===== src/rtl/icache_control_pkg.sv =====
// Shared types and helpers for the 2-way instruction-cache control logic.
package icache_control_pkg;

  // Sequencer states: RUN serves hits and bubbles, FETCH waits for a line refill.
  typedef enum logic [0:0] {
    RUN   = 1'b0,
    FETCH = 1'b1
  } icache_state_t;

  // Way indices, matching the datapath's way numbering.
  localparam logic WAY0 = 1'b0;
  localparam logic WAY1 = 1'b1;

  // One-hot per-way write enable for the given way index.
  function automatic logic [1:0] way_onehot(input logic way);
    logic [1:0] oh;
    if (way == WAY1) begin
      oh = 2'b10;
    end else begin
      oh = 2'b01;
    end
    return oh;
  endfunction

endpackage


===== src/rtl/icache_control_chk.sv =====
// Protocol checks on the stage-2 inputs of the cache sequencer.
module icache_control_chk
  import icache_control_pkg::*;
(
  input logic          clk,
  input logic          rst,
  input icache_state_t state_i,
  input logic          pipe_mem_read_i,
  input logic          hit_i,
  input logic          tag0_hit_i,
  input logic          tag1_hit_i
);

  // A line can live in at most one way.
  a_onehot_hit: assert property (@(posedge clk) disable iff (rst)
    ((state_i == RUN) && pipe_mem_read_i) |-> !(tag0_hit_i && tag1_hit_i));

  // The combined hit must agree with the per-way hits.
  a_hit_consistent: assert property (@(posedge clk) disable iff (rst)
    ((state_i == RUN) && pipe_mem_read_i) |-> (hit_i == (tag0_hit_i | tag1_hit_i)));

endmodule


===== src/rtl/sat_counter.sv =====
// Saturating up-counter with synchronous clear (clear wins over increment).
module sat_counter #(
  parameter int unsigned WIDTH = 32
) (
  input  logic             clk,
  input  logic             rst,
  input  logic             inc_i,
  input  logic             clr_i,
  output logic [WIDTH-1:0] count_o
);

  logic [WIDTH-1:0] count_q, count_d;

  // Next count: clear first, then increment unless already at all-ones.
  always_comb begin
    count_d = count_q;
    if (clr_i) begin
      count_d = '0;
    end else if (inc_i && (count_q != {WIDTH{1'b1}})) begin
      count_d = count_q + {{(WIDTH-1){1'b0}}, 1'b1};
    end else begin
      count_d = count_q;
    end
  end

  // Count register.
  always_ff @(posedge clk or posedge rst) begin
    if (rst) begin
      count_q <= '0;
    end else begin
      count_q <= count_d;
    end
  end

  assign count_o = count_q;

endmodule


===== src/rtl/icache_control.sv =====
// Sequencing FSM for the pipelined 2-way instruction cache: hits respond with
// zero stall, misses freeze stage 2 and refill the LRU victim way from memory.
module icache_control
  import icache_control_pkg::*;
#(
  parameter int unsigned CNT_WIDTH = 32
) (
  input  logic                 clk,
  input  logic                 rst,
  input  logic                 pipe_mem_read_i,
  input  logic                 hit_i,
  input  logic                 tag0_hit_i,
  input  logic                 tag1_hit_i,
  input  logic                 lru_out_i,
  input  logic                 pmem_resp_i,
  input  logic                 cnt_clear_i,
  output logic                 load_pipeline_o,
  output logic                 read_data_o,
  output logic [1:0]           load_data_o,
  output logic [1:0]           load_tag_o,
  output logic                 set_valid0_o,
  output logic                 set_valid1_o,
  output logic                 load_lru_o,
  output logic                 lru_wdata_o,
  output logic                 mem_resp_o,
  output logic                 pmem_read_o,
  output logic [CNT_WIDTH-1:0] hit_count_o,
  output logic [CNT_WIDTH-1:0] miss_count_o
);

  icache_state_t state_q, state_d;
  logic          victim_q, victim_d;
  logic          hit_inc_s;
  logic          miss_inc_s;

  // Next-state and output decode; reset forces the idle RUN outputs so that
  // no request, write or response can leak out while rst is high.
  always_comb begin
    state_d         = state_q;
    victim_d        = victim_q;
    load_pipeline_o = 1'b0;
    load_data_o     = 2'b00;
    load_tag_o      = 2'b00;
    set_valid0_o    = 1'b0;
    set_valid1_o    = 1'b0;
    load_lru_o      = 1'b0;
    lru_wdata_o     = 1'b0;
    mem_resp_o      = 1'b0;
    pmem_read_o     = 1'b0;
    hit_inc_s       = 1'b0;
    miss_inc_s      = 1'b0;
    if (rst) begin
      load_pipeline_o = 1'b1;
    end else begin
      case (state_q)
        RUN: begin
          if (!pipe_mem_read_i) begin
            load_pipeline_o = 1'b1;
          end else if (hit_i) begin
            // Point LRU at the way not just used; a double hit counts as way 1.
            load_pipeline_o = 1'b1;
            mem_resp_o      = 1'b1;
            load_lru_o      = 1'b1;
            lru_wdata_o     = tag0_hit_i & ~tag1_hit_i;
            hit_inc_s       = 1'b1;
          end else begin
            victim_d = lru_out_i;
            state_d  = FETCH;
          end
        end
        FETCH: begin
          if (pmem_resp_i) begin
            load_data_o     = way_onehot(victim_q);
            load_tag_o      = way_onehot(victim_q);
            set_valid0_o    = (victim_q == WAY0);
            set_valid1_o    = (victim_q == WAY1);
            load_lru_o      = 1'b1;
            lru_wdata_o     = ~victim_q;
            mem_resp_o      = 1'b1;
            load_pipeline_o = 1'b1;
            miss_inc_s      = 1'b1;
            state_d         = RUN;
          end else begin
            pmem_read_o = 1'b1;
          end
        end
        default: begin
          state_d = RUN;
        end
      endcase
    end
  end

  // State and victim-way registers.
  always_ff @(posedge clk or posedge rst) begin
    if (rst) begin
      state_q  <= RUN;
      victim_q <= WAY0;
    end else begin
      state_q  <= state_d;
      victim_q <= victim_d;
    end
  end

  assign read_data_o = load_pipeline_o;

  sat_counter #(.WIDTH(CNT_WIDTH)) u_hit_cnt (
    .clk     (clk),
    .rst     (rst),
    .inc_i   (hit_inc_s),
    .clr_i   (cnt_clear_i),
    .count_o (hit_count_o)
  );

  sat_counter #(.WIDTH(CNT_WIDTH)) u_miss_cnt (
    .clk     (clk),
    .rst     (rst),
    .inc_i   (miss_inc_s),
    .clr_i   (cnt_clear_i),
    .count_o (miss_count_o)
  );

  icache_control_chk u_chk (
    .clk             (clk),
    .rst             (rst),
    .state_i         (state_q),
    .pipe_mem_read_i (pipe_mem_read_i),
    .hit_i           (hit_i),
    .tag0_hit_i      (tag0_hit_i),
    .tag1_hit_i      (tag1_hit_i)
  );

endmodule


===== config.mk =====
export PLATFORM = asap7
export DESIGN_NAME = icache_control
export DESIGN_NICKNAME = d
export VERILOG_FILES = /design/src/rtl/icache_control_pkg.sv /design/src/rtl/icache_control_chk.sv /design/src/rtl/sat_counter.sv /design/src/rtl/icache_control.sv
export SDC_FILE = /design/constraint.sdc
export NUM_CORES = 1
export LEC_CHECK = 0
export ABC_AREA = 1
export ABC_CLOCK_PERIOD_IN_PS = 410
export BUFFER_PORTS_ARGS = -buffer_cell BUFx2_ASAP7_75t_R
export CAP_MARGIN = 20
export CORE_MARGIN = 1.5
export CORE_UTILIZATION = 50
export CORNER = BC
export CTS_BUF_LIST = BUFx16f_ASAP7_75t_R
export DETAILED_ROUTE_END_ITERATION = 7
export GPL_TIMING_DRIVEN = 0
export MAX_ROUTING_LAYER = M5
export PLACE_DENSITY = 0.77
export SYNTH_ARGS = -nofsm -noshare
export SYNTH_HDL_FRONTEND = slang
export SYNTH_SLANG_ARGS = --single-unit

===== constraint.sdc =====
# times in ps, capacitances in fF
create_clock -name clk -period 410 [get_ports clk]
set_input_delay 82 -clock clk [delete_from_list [all_inputs] [get_ports clk]]
set_output_delay 82 -clock clk [all_outputs]
set_load 0.5 [all_outputs]

==> results_dict.tcl, run 1 <==
set metrics [dict create \
    status "finished, final reports clean" \
    combPwrFrac 0.100 \
    maxSlewHeadroom 0.6576 \
    syn_area_um2 80.02 \
    period_needed_ps 321.3 \
    cts_sinks 66 \
    dp_hpwl_mm 1.397 \
    drv_cap 0 \
    ys_ff_latch 66 \
    clk_pin_slew_worst_paths_ps 9 \
    p_sw_mw 0.1704 \
    endpoint_kind "primary output" \
    n_fill_cell 839 \
    synth_cell_type_count 28 \
    hold_violations 0 \
    core-area_um2 156.9 \
    m4_length_um 113 \
    grt_usage 0.1153 \
    seq_area_frac_synth 0.3127 \
    remaining_drc_errors 0 \
    clock_skew_ps 3.116 \
    r2r_cells 9 \
    cts-buffers-inserted 9 \
    ys.flop_type "DFFASRHQNx1" \
    layout.nets 808 \
    fin_setup_tns_ps 0 \
    fmax_mhz 3113 \
    grt_max_degree 40 \
    mostFrequentLayoutCells "NAND2x1 (138), NOR2x1 (106), BUFx2 (99)" \
    chipWidth_um 15.65 \
    cts_root_buf "BUFx16f" \
    cts_setup_buffers 0 \
    placed_area_um2 91.93 \
    overflow 0 \
    start_kind "primary input" \
    avgSynthCellArea_um2 0.1252 \
    finalSetupViolations 0 \
    p_per_area_nw_per_um2 5578 \
    grt_pass1_vias 5588 \
    viasPerCell 6.371 \
    place_congestion 0.6030 \
    crit_top_cell "BUFx2" \
    worst_pin_slew_ps 109.6 \
    syn_inst 639 \
    period_share 0.7836 \
    antenna_left 0 \
    crit_path_max_fanout 31 \
    clock_latency_ps 38 \
    crit_chain "BUFx2 > INVx2 > AND3x1 > AND2x2 > NOR2x1 > BUFx2 > BUFx2" \
    swShare 0.3201 \
    clock_path_buffers 2 \
    syn2layout_area_growth_pct 19.28 \
    top_level_ports 85 \
    drtIter0Drc 82 \
    min_path_type "reg2reg" \
    wl_per_cell_um 1.942 \
    totalWireLength_mm 1.740 \
    row_count 46 \
    crit_arrival_ps 239 \
    dp.cells 880 \
    wl_m3_um 938 \
    ir_worst_vdd_mv 2.532 \
    finalPower_mw 0.5323 \
    drt-pass1-iter-count 4 \
    hold_buffers 0 \
    die_h_um 15.65 \
    crit_slowest_cell "INVx2" \
    p_clk_frac 0.637 \
    power_leakage_nw 49.81 \
    cts_resized 0 \
    stdcell_area_um2 95.44 \
    num_antenna_cells 0 \
    crit_buf_inv 4 \
    critical_path_depth 7 \
    portBuffers 83 \
    required_ps 328 \
    rsz0062_at_grt "no" \
    seq_power_share 0.263 \
    path_class "in2out" \
    layout_commonest_cell "NAND2x1" \
    grt_first_pass_wirelength_mm 2.783 \
    vias 5708 \
    yosysWarnings 1 \
    cpPeakStageDelay_ps 44 \
    cts_tree "built" \
    m2Wirelength_um 619 \
    finalNonFillerCells 896 \
    hold_depth 1 \
    crit_family "buffers and inverters" \
    drv_slew 0 \
    ys_async_sr_fraction 1.000 \
    intPower_mw 0.3619 \
    drive_above_1_share 0.2338 \
    htree_levels 3 \
    start_util 0.5098 \
    timing.hold.ws_ps 44.95 \
    die-area_um2 244.9 \
]
[worst paths after layout]
kind,end,start,slack (ps)
worst max-delay path,read_data_o,rst,89
worst min-delay path,state_q,state_q,45
worst max register to register,u_hit_cnt.count_o[20],u_hit_cnt.count_o[0],156
worst min register to register,state_q,state_q,45
max in group asynchronous,u_hit_cnt.count_o[24],rst,273
min in group asynchronous,u_hit_cnt.count_o[1],rst,71
[cell usage after synthesis, types with 2 or more instances]
master	instances	area share
NAND2x1	138	0.15
NOR2x1	106	0.12
INVx1	87	0.048
DFFASRHQNx1	66	0.31
OAI21x1	59	0.086
NAND3x1	35	0.070
XOR2x2	31	0.062
AOI21x1	29	0.042
BUFx2	16	0.015
AND2x2	13	0.014
AND4x1	11	0.014
AO21x1	7	0.0077
NOR3x1	6	0.012
AND3x1	5	0.0055
BUFx3	5	0.0055
NAND2x2	5	0.0091
OR2x2	4	0.0044
NOR2x2	3	0.0055
OA21x2	3	0.0038
BUFx4f	2	0.0029
[power groups by stage]
stage | Sequential (mW) | Combinational [mW] | Clock [mW]
final | 0.140 | 0.0533 | 0.339
after global routing | 0.140 | 0.0561 | 0.351
after CTS | 0.140 | 0.0535 | 0.342
after detailed placement | 0.142 | 0.0534 | 0
after global placement | 0.142 | 0.0514 | 0
after floorplan | 0.142 | 0.0409 | 0
[kinds of logic after synthesis]
logic type,share of synthesized area
xor gates and xnor gates,0.06414
and+or+nand+nor,0.4016
other,0.0005466
DFF,0.3127
buffers and inverters,0.07325
AOI/OAI and AO/OA,0.1478
[cell type report]
class,instances,area (µm²),area share
Multi-Input combinational cell,460,49.09,0.5144
Tie cell,66,2.887,0.03025
Timing Repair Buffer,84,6.371,0.06676
Clock buffer,9,2.887,0.03025
Inverter,88,3.893,0.04079
Sequential cell,66,25.02,0.2621
Clock inverter,7,0.6269,0.006569
Tap cell,92,2.683,0.02811
Buffer,24,1.983,0.02078
[worst register-to-register path, stage by stage, from the launching register on]
cell         delay (ps)
DFFASRHQNx1          60
NOR2x2               22
NAND2x2              21
NOR2x2               19
NAND2x2              23
OAI21x1              21
INVx3                22
NAND2x2              16
BUFx6f               22
OAI21x1              14
[per-stage QoR]
step	util	setup WS [ps]
after detailed placement	0.5857	89.32
after CTS	0.6081	89.02
after global placement	0.5836	-64.25
after floorplan	-	4.637
final	0.6081	88.74
after global routing	0.6081	81.47
[layer usage]
metal | track usage | vias up | part of all wire
M2 | 0.1829 | 3131 | 0.36
M6 | - | 0 | 0
M3 | 0.1961 | 271 | 0.54
M1 | - | 2236 | -
M4 | 0.02197 | 70 | 0.065
M7 | - | - | 0
M5 | 0.02623 | 0 | 0.039
[registers in the layout, indices dropped and copies added (netlist names)]
signal              count
state_q                 1
u_hit_cnt.count_o      32
u_miss_cnt.count_o     32
victim_q                1
No activity file was read; power rests on OpenSTA's default activity.
==> run 2: changes to the inputs <==
--- a/config.mk
+++ b/config.mk
@@ -5,8 +5,8 @@
 export SDC_FILE = /design/constraint.sdc
 export NUM_CORES = 1
 export LEC_CHECK = 0
-export ABC_AREA = 1
-export ABC_CLOCK_PERIOD_IN_PS = 410
+export ABC_AREA = 0
+export ABC_CLOCK_PERIOD_IN_PS = 330
 export BUFFER_PORTS_ARGS = -buffer_cell BUFx2_ASAP7_75t_R
 export CAP_MARGIN = 20
 export CORE_MARGIN = 1.5
==> constraint.sdc (replaced) <==
# times in ps, capacitances in fF
create_clock -name clk -period 330 [get_ports clk]
set_input_delay 66 -clock clk [delete_from_list [all_inputs] [get_ports clk]]
set_output_delay 66 -clock clk [all_outputs]
set_load 0.5 [all_outputs]
==> run 2 against run 1 <==
Effect of this change:
- total power up 14%
- clock power up 14%
- worst hold slack worse by 2.3 ps
- via count down 27%
- worst setup slack worse by 51 ps
- combinational power down 13%
- largest cell class is now registers
==> results_dict.tcl, run 2 <==
set metrics [dict create \
    status "finished, final reports clean" \
    portBuffers 83 \
    cts_tree "built" \
    dp_hpwl_um 885.2 \
    cts_sinks 66 \
    p_per_area_nw_per_um2 8732 \
    core-area_um2 106.9 \
    period_share 0.8862 \
    vias 4193 \
    yosysWarnings 1 \
    syn_inst 399 \
    crit_path_max_fanout 69 \
    wl_per_cell_um 1.821 \
    r2r_slack_ps 64 \
    ys_async_sr_fraction 1.000 \
    grt_pass1_vias 4006 \
    top_level_ports 85 \
    hold_buffers 0 \
    ys.flop_type "DFFASRHQNx1" \
    finalSetupViolations 0 \
    required_ps 264 \
    htree_levels 3 \
    mostFrequentLayoutCells "BUFx2 (103), INVx1 (75), DFFASRHQNx1 (66), TIEHIx1 (66), AND3x1 (29)" \
    path_class "in2out" \
    synth_most_common_cell "INVx1" \
    cts_root_buf "BUFx16f" \
    layout_commonest_cell "BUFx2" \
    viasPerCell 6.572 \
    synth.top_cell.area_share 0.4552 \
    die-area_um2 181.8 \
    synth_cell_type_count 29 \
    cts_resized 1 \
    drv_slew 0 \
    placed_area_um2 66.09 \
    ir_worst_vdd_mv 4.620 \
    drt-pass1-iter-count 3 \
    drive_above_1_share 0.3434 \
    num_antenna_cells 0 \
    grt_max_degree 70 \
    remaining_drc_errors 0 \
    seq_area_frac_synth 0.4552 \
    grt_first_pass_wirelength_mm 1.893 \
    rsz0062_at_grt "no" \
    power_leakage_nw 35.32 \
    overflow 0 \
    worst_pin_slew_ps 214.6 \
    fin_setup_tns_ps 0 \
    antenna_left 0 \
    avgSynthCellArea_um2 0.1378 \
    crit_arrival_ps 226 \
    place_congestion 0.6010 \
    ys_ff_latch 66 \
    fmax_mhz 3420 \
    period_needed_ps 292.4 \
    syn2layout_area_growth_pct 26.13 \
    clk_pin_slew_worst_paths_ps 8 \
    totalWireLength_mm 1.162 \
    synth_common_cells "INVx1 (74), DFFASRHQNx1 (66), AND3x1 (29)" \
    clock_path_buffers 2 \
    cts-buffers-inserted 9 \
    min_path_type "reg2reg" \
    maxSlewHeadroom 0.3294 \
    clock_latency_ps 36 \
    timing.hold.ws_ps 42.64 \
    row_count 38 \
    die_h_um 13.48 \
    cts_setup_buffers 0 \
    synth_area_leaders "DFFASRHQNx1 (46%), XNOR2x2 (6.1%), OAI21x1 (5.9%)" \
    synth_top_area_cell "DFFASRHQNx1" \
    endpoint_kind "primary output" \
    layout.nets 567 \
    grt_usage 0.1051 \
    hold_violations 0 \
    start_util 0.5140 \
    drv_cap 0 \
    drtIter0Drc 150 \
    clock_skew_ps 2.678 \
    syn_area_um2 54.97 \
    chipWidth_um 13.48 \
    stdcell_area_um2 69.33 \
    start_kind "primary input" \
]
run 2: kinds of logic after synthesis:
kind of cell,share of synthesized area
AND/OR/NAND/NOR,0.2615
XOR/XNOR,0.06127
AO/OA/AOI/OAI,0.1300
flip-flops,0.4552
buffers and inverters,0.09125
other,0.0007958
run 2: critical path, cell delays in order:
cell    delay, ps
BUFx2          18
INVx3          41
AND3x1         45
AND2x2         22
BUFx2          13
BUFx2          12
run 2: path summary, 6_finish.rpt:
| path | start | endpoint | cells after the start |
|---|---|---|---|
| worst max-delay path | rst | load_tag_o[0] | 6 |
| worst min-delay path | u_hit_cnt.count_o[31] | u_hit_cnt.count_o[31] | 1 |
| worst max register to register | u_hit_cnt.count_o[2] | u_hit_cnt.count_o[29] | 7 |
| worst min register to register | u_hit_cnt.count_o[31] | u_hit_cnt.count_o[31] | 1 |
| max in group asynchronous | rst | u_hit_cnt.count_o[18] | 2 |
| min in group asynchronous | rst | u_hit_cnt.count_o[23] | 2 |
run 2: per-layer routing:
metal,wire length [µm],global-route usage,vias up
M1,-,-,1580
M2,446,0.1766,2320
M3,559,0.1600,240
M4,95,0.02274,53
M5,60,0.03594,0
M6,0,-,0
M7,0,-,-
run 2: through the flow:
step | std cells | util | worst slack, ps | total power, mW
floorplan | 464 | - | 46.16 | 0.2106
CTS | 638 | 0.6484 | 23.33 | 0.6095
finish | 638 | 0.6484 | 37.57 | 0.6053
global placement | 623 | 0.6181 | -9.247 | 0.2221
detailed placement | 623 | 0.6181 | -10.23 | 0.2226
global route | 638 | 0.6484 | 12.10 | 0.6223
run 2: final cells by class:
| class | count | area [µm²] |
|---|---|---|
| Buffer | 23 | 1.779 |
| Clock buffer | 9 | 2.887 |
| Clock inverter | 6 | 0.3353 |
| Fill cell | 603 | 37.60 |
| Inverter | 74 | 3.266 |
| Multi-Input combinational cell | 235 | 24.89 |
| Sequential cell | 66 | 25.02 |
| Tap cell | 76 | 2.216 |
| Tie cell | 66 | 2.887 |
| Timing Repair Buffer | 83 | 6.051 |
run 2: where the power goes:
part / total, mW / internal [mW] / switching [mW]
sequential: 0.174 / 0.170 / 0.00356
combinational: 0.0462 / 0.0150 / 0.0312
clock: 0.386 / 0.252 / 0.133
==> run 3: changes to the inputs <==
--- a/config.mk
+++ b/config.mk
@@ -10,13 +10,13 @@
 export BUFFER_PORTS_ARGS = -buffer_cell BUFx2_ASAP7_75t_R
 export CAP_MARGIN = 20
 export CORE_MARGIN = 1.5
-export CORE_UTILIZATION = 50
+export CORE_UTILIZATION = 56
 export CORNER = BC
 export CTS_BUF_LIST = BUFx16f_ASAP7_75t_R
 export DETAILED_ROUTE_END_ITERATION = 7
 export GPL_TIMING_DRIVEN = 0
 export MAX_ROUTING_LAYER = M5
-export PLACE_DENSITY = 0.77
+export PLACE_DENSITY = 0.84
 export SYNTH_ARGS = -nofsm -noshare
 export SYNTH_HDL_FRONTEND = slang
 export SYNTH_SLANG_ARGS = --single-unit
==> run 3 against run 2 <==
Effect of this change:
- die area fell by 8.4%
- clock power about the same
- global-route usage increased by 0.57 points
- maximum frequency is 3.4% lower
- largest cell class unchanged
==> results_dict.tcl, run 3 (synthesized netlist as in run 2, its figures left out) <==
set metrics [dict create \
    cts_sinks 66 \
    hold_violations 0 \
    ir_worst_vdd_mv 5.433 \
    clock_path_buffers 2 \
    drv_slew 0 \
    drt-pass1-iter-count 4 \
    viasPerCell 6.674 \
    r2r_slack_ps 62 \
    cts_tree "built" \
    syn2layout_area_growth_pct 25.97 \
    pre_cts_ws_ps -9.961 \
    drtIter0Drc 158 \
    crit_arrival_ps 237 \
    path_class "in2out" \
    num_antenna_cells 0 \
    drv_cap 0 \
    grt_usage 0.1108 \
    chipWidth_um 12.91 \
    cts_root_buf "BUFx16f" \
    start_util 0.5723 \
    die-area_um2 166.6 \
    drive_above_1_share 0.3428 \
    layout.nets 567 \
    layout_setup_ws_ps 27.39 \
    finalPower_mw 0.6066 \
    min_path_type "reg2reg" \
    crit_slowest_cell "INVx3" \
    finalSetupViolations 0 \
    core-area_um2 96.05 \
    seq_power_share 0.286 \
    p_clk_frac 0.637 \
    crit_path_max_fanout 69 \
    clock_skew_ps 3.159 \
    endpoint_kind "primary output" \
    intPower_mw 0.4373 \
    finalNonFillerCells 635 \
    period_needed_ps 302.6 \
    cpPeakStageDelay_ps 49 \
    fmax_mhz 3305 \
    mostFrequentLayoutCells "BUFx2 (103), INVx1 (76), DFFASRHQNx1 (66), TIEHIx1 (66), AND3x1 (29)" \
    period_share 0.9170 \
    clock_latency_ps 37 \
    n_fill_cell 500 \
    status "finished, final reports clean" \
    top_level_ports 85 \
    multi_input_area_um2 24.89 \
    clk_pin_slew_worst_paths_ps 7 \
    final_util 0.7209 \
    p_per_area_nw_per_um2 8760 \
    overflow 0 \
    regArea_um2 25.02 \
    place_congestion 0.6397 \
    crit_chain "BUFx2 > INVx3 > AND3x1 > AND2x2 > BUFx2 > BUFx2" \
    grt_max_degree 70 \
    dp_hpwl_um 871.9 \
    combPwrFrac 0.077 \
    p_sw_mw 0.1692 \
    start_kind "primary input" \
    wl_per_cell_um 1.806 \
    die_h_um 12.91 \
    hold_buffers 0 \
    swShare 0.2790 \
    totalWireLength_mm 1.147 \
    required_ps 264 \
    worst_pin_slew_ps 172.2 \
    vias 4238 \
    remaining_drc_errors 0 \
    cts-buffers-inserted 9 \
    rsz0062_at_grt "no" \
    grt_first_pass_wirelength_mm 1.873 \
    htree_levels 3 \
    antenna_left 0 \
    row_count 36 \
    layout_commonest_cell "BUFx2" \
    crit_top_cell "BUFx2" \
    maxSlewHeadroom 0.4619 \
    power_leakage_nw 35.32 \
    dp.cells 619 \
    grt_pass1_vias 3963 \
    portBuffers 83 \
    fin_setup_tns_ps 0 \
]
## run 3: worst paths after layout
path                       cells past startpoint                     to                   from
hold / removal                                 1  u_hit_cnt.count_o[31]  u_hit_cnt.count_o[31]
setup reg to reg                               7  u_hit_cnt.count_o[29]   u_hit_cnt.count_o[2]
min in group asynchronous                      2                state_q                    rst
max in group asynchronous                      2  u_hit_cnt.count_o[22]                    rst
hold reg to reg                                1  u_hit_cnt.count_o[31]  u_hit_cnt.count_o[31]
setup / recovery                               6          load_tag_o[0]                    rst
## run 3: final cells by class
class | count | area share
buffer | 23 | 0.02569
clock buffer | 9 | 0.04169
clock inverter | 7 | 0.005264
inverter | 74 | 0.04717
multi-input combinational | 235 | 0.3594
sequential | 66 | 0.3613
tap | 72 | 0.03032
tie | 66 | 0.04169
timing repair buffer | 83 | 0.08739
## run 3: metal layers
| layer | track usage | up-vias | part of all wire | routed length [µm] |
|---|---|---|---|---|
| M7 | - | - | 0 | 0 |
| M6 | - | 0 | 0 | 0 |
| M5 | 0.02930 | 0 | 0.040 | 46 |
| M4 | 0.02633 | 56 | 0.10 | 118 |
| M3 | 0.1647 | 267 | 0.48 | 553 |
| M2 | 0.1967 | 2334 | 0.37 | 428 |
| M1 | - | 1581 | - | - |
## run 3: critical path, delay by kind of cell
family        cells  cell delay [ps]
buf+inv           4               92
simple gates      2               67
## run 3: repair_timing
action / CTS / global route
hold endpoints to repair: 0 / 0
setup buffers: 0 / 0
resized for setup: 1 / 0
endpoints found under the setup margin: 3 / 0
## run 3: through the flow
stage,hold WS (ps),cell area (µm²)
floorplan,40.23,57.82
finish,42.69,69.24
global route,43.84,69.24
CTS,42.94,69.24
detailed placement,42.66,65.97
global placement,41.98,65.97
## run 3: power by group through the flow
stage	registers [mW]	logic [mW]	clock network, mW
2_1_floorplan	0.176	0.0348	0
3_3_place_gp	0.176	0.0457	0
6_report	0.174	0.0465	0.387
4_1_cts	0.174	0.0463	0.388
3_5_place_dp	0.176	0.0461	0
5_1_grt	0.174	0.0490	0.397
